`src/rtl/unified_mem_arbiter.sv`:
```
// Arbitrates one async-read / sync-write memory between instruction fetch and load/store.
// Load/store wins ties until a burst limit is hit, then fetch gets one slot.
module unified_mem_arbiter #(
  parameter int ADDR_W       = 8,
  parameter int DATA_W       = 32,
  parameter int MAX_DM_BURST = 4
) (
  input  logic                clk,
  input  logic                rst,
  input  logic                if_req,
  input  logic [ADDR_W-1:0]   if_addr,
  output logic                if_gnt,
  output logic                if_valid,
  output logic [DATA_W-1:0]   if_rdata,
  input  logic                dm_req,
  input  logic                dm_we,
  input  logic [DATA_W/8-1:0] dm_mask,
  input  logic [ADDR_W-1:0]   dm_addr,
  input  logic [DATA_W-1:0]   dm_wdata,
  output logic                dm_gnt,
  output logic                dm_valid,
  output logic [DATA_W-1:0]   dm_rdata,
  output logic                mem_request,
  output logic                mem_we_re,
  output logic [DATA_W/8-1:0] mem_mask,
  output logic [ADDR_W-1:0]   mem_address,
  output logic [DATA_W-1:0]   mem_data_in,
  input  logic [DATA_W-1:0]   mem_data_out
);
  localparam int MW    = DATA_W / 8;
  localparam int CNT_W = $clog2(MAX_DM_BURST + 1);
  localparam logic [CNT_W-1:0] CNT_MAX = CNT_W'(MAX_DM_BURST);

  typedef enum logic [1:0] {S_IDLE, S_IF, S_DM} state_e;

  state_e            state_q, state_d;
  logic [CNT_W-1:0]  dm_cnt_q, dm_cnt_d;
  logic [DATA_W-1:0] if_rdata_q, dm_rdata_q;
  logic              burst_full;

  assign burst_full = (dm_cnt_q == CNT_MAX);

  // Grants are held low during reset so nothing reaches the memory.
  always_comb begin
    if_gnt = 1'b0;
    dm_gnt = 1'b0;
    if (rst) begin
      if (dm_req && !(if_req && burst_full)) dm_gnt = 1'b1;
      else if (if_req)                       if_gnt = 1'b1;
    end
  end

  always_comb begin
    dm_cnt_d = dm_cnt_q;
    if (!if_req || if_gnt)        dm_cnt_d = '0;
    else if (dm_gnt && !burst_full) dm_cnt_d = dm_cnt_q + CNT_W'(1);
  end

  always_comb begin
    mem_request = 1'b0;
    mem_we_re   = 1'b0;
    mem_mask    = '0;
    mem_address = '0;
    mem_data_in = '0;
    if (if_gnt) begin
      mem_request = 1'b1;
      mem_address = if_addr;
    end else if (dm_gnt) begin
      mem_request = 1'b1;
      mem_we_re   = dm_we;
      mem_mask    = dm_we ? dm_mask : {MW{1'b0}};
      mem_address = dm_addr;
      mem_data_in = dm_wdata;
    end
  end

  // Owner FSM: state register / next state / outputs.
  always_ff @(posedge clk or negedge rst) begin
    if (!rst) state_q <= S_IDLE;
    else      state_q <= state_d;
  end

  always_comb begin
    state_d = S_IDLE;
    if (if_gnt)      state_d = S_IF;
    else if (dm_gnt) state_d = S_DM;
  end

  always_comb begin
    if_valid = (state_q == S_IF);
    dm_valid = (state_q == S_DM);
  end

  always_ff @(posedge clk or negedge rst) begin
    if (!rst) begin
      dm_cnt_q   <= '0;
      if_rdata_q <= '0;
      dm_rdata_q <= '0;
    end else begin
      dm_cnt_q <= dm_cnt_d;
      if (if_gnt)            if_rdata_q <= mem_data_out;
      if (dm_gnt && !dm_we)  dm_rdata_q <= mem_data_out;
    end
  end

  assign if_rdata = if_rdata_q;
  assign dm_rdata = dm_rdata_q;

endmodule

```
`config.mk`:
```
export PLATFORM = ihp-sg13g2
export DESIGN_NAME = unified_mem_arbiter
export DESIGN_NICKNAME = d
export VERILOG_FILES = /design/src/rtl/unified_mem_arbiter.sv
export SDC_FILE = /design/constraint.sdc
export NUM_CORES = 1
export LEC_CHECK = 0
export ABC_AREA = 1
export BUFFER_PORTS_ARGS = -buffer_cell sg13g2_buf_2
export CORE_MARGIN = 17
export CORE_UTILIZATION = 45
export DETAILED_ROUTE_END_ITERATION = 7
export PLACE_DENSITY_LB_ADDON = 0.05
export SLEW_MARGIN = 10
export SYNTH_ARGS = -nofsm -noshare
export SYNTH_HDL_FRONTEND = slang
export SYNTH_SLANG_ARGS = --single-unit
```
`constraint.sdc`:
```
create_clock -name clk -period 2.05 [get_ports clk]
set_input_delay 0.3075 -clock clk [delete_from_list [all_inputs] [get_ports clk]]
set_output_delay 0.3075 -clock clk [all_outputs]
set_load 0.01 [all_outputs]
```
==> results of run 1 <==
layer usage:
layer | vias up | global-route usage | wire length [um]
Metal5 | - | 0 | 0
Metal4 | 0 | 0 | 58
Metal3 | 18 | 0.167 | 7510
Metal2 | 1397 | 0.214 | 7920
Metal1 | 1768 | - | -
power groups by stage:
stage               clock, mW  combinational [mW]  sequential [mW]
floorplan                   0               0.180             2.19
global placement            0               0.522             2.16
global route             1.06               0.577             2.16
detailed placement          0               0.532             2.16
CTS                      1.00               0.533             2.15
finish                  0.983               0.523             2.14
Yosys cell counts:
library cell  count  share of area
a21oi_2           1         0.0024
nand4_1          33          0.060
buf_2            11          0.017
nand2_2           2         0.0037
nor2_1            1         0.0012
nor2_2            2         0.0037
buf_1             7         0.0085
buf_4             9          0.022
nor2b_1          34          0.052
dfrbpq_1         69           0.57
inv_1            50          0.046
nand2_1         111           0.14
xor2_1            1         0.0024
nand2b_1          5         0.0076
nor3_1            5         0.0076
o21ai_1          42          0.064
layout make-up:
class / instances / area [um^2]
Timing Repair Buffer: 256 / 2230
Clock buffer: 17 / 392
Multi-Input combinational cell: 237 / 2020
Sequential cell: 69 / 3380
Clock inverter: 11 / 59.9
Fill cell: 670 / 4220
Inverter: 50 / 272
state kept, by name (all words and copies together), names as in the netlist:
register	flops
dm_rdata	32
dm_cnt_q	3
if_rdata	32
state_q	2
critical path, stage by stage (launching register included):
cell,delay (ns)
dfrbpq_1,0.22
nor2_2,0.07
a21oi_2,0.15
nand2_2,0.14
buf_1,0.16
buf_1,0.16
nor2b_1,0.10
buf_2,0.11
per-stage QoR:
stage               cells  hold WS [ns]  instance area [um^2]  utilization
detailed placement    612         0.281                  7900        0.628
global placement      612         0.277                  7900        0.628
floorplan             383         0.286                  5960            -
global route          640         0.127                  8360        0.664
finish                640         0.154                  8360        0.664
CTS                   640         0.147                  8360        0.664
worst max path at each step:
stage                           end        start  slack (ns)
finish               mem_data_in[4]  dm_cnt_q[0]        0.31
global route        mem_data_in[17]  dm_cnt_q[0]        0.17
CTS                  mem_data_in[4]  dm_cnt_q[0]        0.31
detailed placement   mem_data_in[4]       if_req        0.48
global placement    mem_data_in[15]       if_req        0.54
floorplan            mem_data_in[0]       if_req        0.88
cells by family after synthesis:
| family | after synthesis |
|---|---|
| AOI/OAI and AO/OA | 43 |
| xor gates and xnor gates | 1 |
| buffers and inverters | 77 |
| DFF | 69 |
| and+or+nand+nor | 193 |
==> results.yml, run 1 <==
outcome:
  outcome: "finished with violations"
  violations: "max-fanout violations"
clocking:
  h-tree-depth: 4
  cts_resized: 0
  cts_buffers: 17
  clockBufferDepth: 2
  cts-root-buf: "buf_4"
  clock-sinks: 69
  clock_latency_ns: 0.33
  postCtsHoldBufs: 0
  clk_pin_slew_ns: 0.03
  cts_setup_buffers: 0
  cts_tree: "built"
power:
  powerDensity_mw_per_mm2: 437
  power.leakage_nw: 313
  seq_power_share: 0.587
  power_mw: 3.65
  p_sw_frac: 0.197
  pwr-share-clk: 0.269
  p_int_mw: 2.93
  vdd.ir_drop.worst_v: 0.0227
  p_comb_frac: 0.143
  power.switching_uw: 717
synthesis:
  synth_xor_area_frac: 0.00244
  netlist-cell-type-count: 16
  syn_area_mm2: 0.00596
  avgSynthCellArea_um2: 15.6
  ys_ff_latch: 69
  synth_compound_area_frac: 0.0664
  yosys_warnings: 1
  synth_seq_area_share: 0.567
  synth_comb_area_leader: "simple AND/OR/NAND/NOR gates"
  syn_nets: 472
  postSynthCellCount: 383
  synth.mux.area_fraction: 0
  yosys.area_share.simple: 0.271
hold_path:
  hold_depth: 3
  hold_path_class: "input port to register"
  whs_endpoint: "dm_cnt_q[2]"
  min-delay-start: "if_req"
floorplan:
  fp-row-count: 29
  dieArea_mm2: 0.0222
  die_x_um: 149
  floorplan.initialDensity: 0.474
  die_y_um: 149
  tapCellCount: 0
  io_pins: 203
  core_mm2: 0.0126
setup_path:
  reg2reg_setup_slack_ns: 0.87
  crit_required_ns: 1.74
  crit_fanout: 8
  rr_worst_depth: 6
  worstSetupStartpointType: "register"
  crit_arrival_ns: 1.43
  critPathCaptureType: "output pin"
  criticalPathCategory: "register to output pin"
  reg2reg_to: "dm_rdata[28]"
  r2r_start: "dm_cnt_q[0]"
global_route:
  overflow: 0
  antenna_found_initial: 0
  grt_pass1_vias: 3448
  grt_pass1_wl_um: 23000
  grt_start_max_net_pins: 17
  grtUsageTotal: 0.0941
place:
  io_buffer_count: 202
  dp_hpwl_um: 12900
  pre_cts_slack_ns: 0.478
  place_congestion: 0.668
cells_and_area:
  drive_above_1_share: 0.352
  syn2layout_area_growth_pct: 40.2
  antennaDiodeCount: 0
  mostFrequentLayoutCells: "buf_2 (203), nand2_1 (111), dfrbpq_1 (69), inv_1 (61), buf_1 (53)"
  nNetsFinal: 720
  final_common_cell: "buf_2"
detailed_routing:
  route.antenna.remaining_nets: 0
  drt_wl_total_um: 15500
  vias: 3183
  drc: 0
  drt-pass1-iter-count: 4
  wire_per_inst_um: 24.2
  drt_iter0_drc: 162
  drt-vias-per-instance: 4.97
timing:
  fin_crit_ns: 1.74
  maxSlewHeadroom: 0.832
  setup-tns-final_ns: 0
  finalHoldViolCount: 0
  tightest_slew_ns: 0.421
  rsz0062_at_grt: "false"
  fin_crit_sh: 0.849
  fmax_ghz: 0.575
  drv_fanout: 1
  skew_ns: 0.00424
  slew_violations: 0
  final.setup.worst_slack_ns: 0.311
  setup_viol: 0
run:
  maxCapViolations: 0
No activity file was read; power rests on OpenSTA's default activity.
==> run 2: changes to the inputs <==
Settings changed: ABC_AREA 1 to 0, CORE_UTILIZATION 45 to 40.
Clock period 2.05 ns to 1.5 ns, I/O delays scaled along.
==> results.yml, run 2 <==
outcome:
  outcome: "finished with violations"
  violations: "max-fanout violations"
power:
  pwr-share-clk: 0.263
  seq_power_share: 0.589
  powerDensity_mw_per_mm2: 637
  vdd.ir_drop.worst_v: 0.00510
  power.leakage_nw: 384
  p_int_mw: 4.13
  power.switching_uw: 921
  p_sw_frac: 0.182
  p_comb_frac: 0.149
cells_and_area:
  final_common_cell: "buf_2"
  fin_area_mm2: 0.00793
  mostFrequentLayoutCells: "buf_2 (214), dfrbpq_1 (67), mux2_1 (64), and2_1 (36), buf_1 (28)"
  syn2layout_area_growth_pct: 45.3
  fill_cells: 712
  antennaDiodeCount: 0
  nNetsFinal: 575
  layout.cells.non_filler: 495
  drive_above_1_share: 0.481
floorplan:
  core_mm2: 0.0132
  tapCellCount: 0
  fp-row-count: 30
  io_pins: 203
  die_x_um: 151
  die_y_um: 151
  floorplan.initialDensity: 0.414
  dieArea_mm2: 0.0227
timing:
  maxSlewHeadroom: 0.901
  drv_fanout: 1
  fmax_ghz: 0.668
  setup_viol: 0
  skew_ns: 0.00487
  fin_crit_ns: 1.50
  fin_crit_sh: 0.998
  tightest_slew_ns: 0.248
  finalHoldViolCount: 0
  rsz0062_at_grt: "true"
  slew_violations: 0
synthesis:
  avgSynthCellArea_um2: 23.0
  yosysTopAreaCellShare: 0.619
  syn_area_mm2: 0.00546
  ys_ff_latch: 69
  syn_nets: 326
  synth_area_leaders: "dfrbpq_1 (62%), mux2_1 (21%), and2_1 (6.1%), o21ai_1 (1.8%), nand2_1 (1.5%)"
  synth_seq_area_share: 0.619
  synth_common_cells: "dfrbpq_1 (69), mux2_1 (64), and2_1 (37), inv_1 (13)"
  yosysMostFrequentCell: "dfrbpq_1"
  synth_flop_cell: "dfrbpq_1"
  synth_top_cell_by_area: "dfrbpq_1"
  yosys_warnings: 1
  postSynthCellCount: 237
  netlist-cell-type-count: 18
global_route:
  grtUsageTotal: 0.0819
  grt_pass1_wl_um: 20200
  grt_pass1_vias: 2843
  grtUsagemetal4: 0
  grt_use_metal3: 0.151
  grt_start_max_net_pins: 17
  overflow: 0
  top_usage_layer: "Metal2"
  antenna_found_initial: 0
  use_metal2: 0.178
clocking:
  clockBufferDepth: 2
  clock_latency_ns: 0.33
  clk_pin_slew_ns: 0.03
  postCtsHoldBufs: 0
  h-tree-depth: 4
  cts_buffers: 17
  clock-sinks: 69
  cts-root-buf: "buf_4"
  cts_tree: "built"
hold_path:
  hold_path_class: "input port to register"
  min-delay-start: "mem_data_out[4]"
detailed_routing:
  drt_iter0_drc: 92
  drt-vias-per-instance: 5.04
  drc: 0
  drt_wl_total_um: 13900
  drt-pass1-iter-count: 4
  route.antenna.remaining_nets: 0
  vias: 2494
  wire_per_inst_um: 28.0
setup_path:
  crit_required_ns: 1.27
  critPathLaunch: "dm_cnt_q[1]"
  criticalPathCategory: "register to output pin"
  critPathCaptureType: "output pin"
  r2r_start: "dm_cnt_q[1]"
  worstSetupStartpointType: "register"
  crit_fanout: 6
  crit_arrival_ns: 1.27
place:
  dp_hpwl_um: 11600
  place_congestion: 0.639
  place_inst: 458
  io_buffer_count: 202
  place_area_mm2: 0.00739
run:
  maxCapViolations: 0
-- run 2: per-stage QoR --
stage / worst slack [ns] / utilization / total power, mW / hold WS (ns) / TNS, ns
floorplan: 0.449 / - / 3.29 / 0.297 / 0
global route: -0.0924 / 0.602 / 5.25 / 0.0543 / -1.77
CTS: 0.00216 / 0.598 / 5.10 / 0.0828 / 0
global placement: 0.206 / 0.561 / 3.75 / 0.308 / 0
finish: 0.00352 / 0.602 / 5.05 / 0.0926 / 0
detailed placement: 0.151 / 0.561 / 3.76 / 0.309 / 0
-- run 2: worst max-delay path: stages, from the launching register on --
cell and delay, ns:
dfrbpq_2 0.20, nand2b_2 0.11, o21ai_1 0.11, nand3_1 0.18
buf_2 0.14, o21ai_1 0.10, buf_2 0.11
-- run 2: routing by layer --
| metal | part of all wire | vias to the layer above | wire [um] |
|---|---|---|---|
| Metal1 | - | 1351 | - |
| Metal5 | 0 | - | 0 |
| Metal4 | 0.0036 | 0 | 50 |
| Metal2 | 0.48 | 1130 | 6620 |
| Metal3 | 0.52 | 13 | 7190 |
-- run 2: kinds of logic after synthesis --
| family | share of synthesized area |
|---|---|
| muxes | 0.213 |
| DFF | 0.619 |
| and+or+nand+nor | 0.0967 |
| AOI/OAI and AO/OA | 0.0306 |
| buffers and inverters | 0.0409 |
-- run 2: repair_timing --
action | 4_1_cts | 5_1_grt
pin swaps | 1 | 4
setup buffers | 3 | 7
gates resized for setup | 4 | 7
setup endpoints to repair | 24 | 38
-- run 2: layout make-up --
class / count / area [um^2] / area share
multi-input cells: 142 / 1860 / 0.235
flip-flops and latches: 69 / 3380 / 0.427
clock buffers: 17 / 392 / 0.0494
clock inverters: 11 / 59.9 / 0.00755
repair buffers: 243 / 2160 / 0.272
inverters: 13 / 72.6 / 0.00915
-- run 2: power by group through the flow --
| stage | Combinational (mW) | Sequential [mW] | Clock [mW] |
|---|---|---|---|
| 2_1_floorplan | 0.252 | 3.04 | 0 |
| 3_3_place_gp | 0.756 | 2.99 | 0 |
| 3_5_place_dp | 0.765 | 2.99 | 0 |
| 4_1_cts | 0.766 | 2.98 | 1.35 |
| 5_1_grt | 0.820 | 3.00 | 1.43 |
| 6_report | 0.751 | 2.97 | 1.33 |
-- run 2: final timing paths --
| path | endpoint | slack (ns) | cells past startpoint |
|---|---|---|---|
| min in group asynchronous | if_rdata[31] | 0.30 | 2 |
| max reg2reg | if_rdata[9] | 0.17 | 8 |
| max | mem_address[2] | 0.004 | 6 |
| min reg2reg | if_rdata[4] | 0.32 | 1 |
| min | if_rdata[4] | 0.09 | 2 |
| max in group asynchronous | if_rdata[24] | 0.53 | 5 |
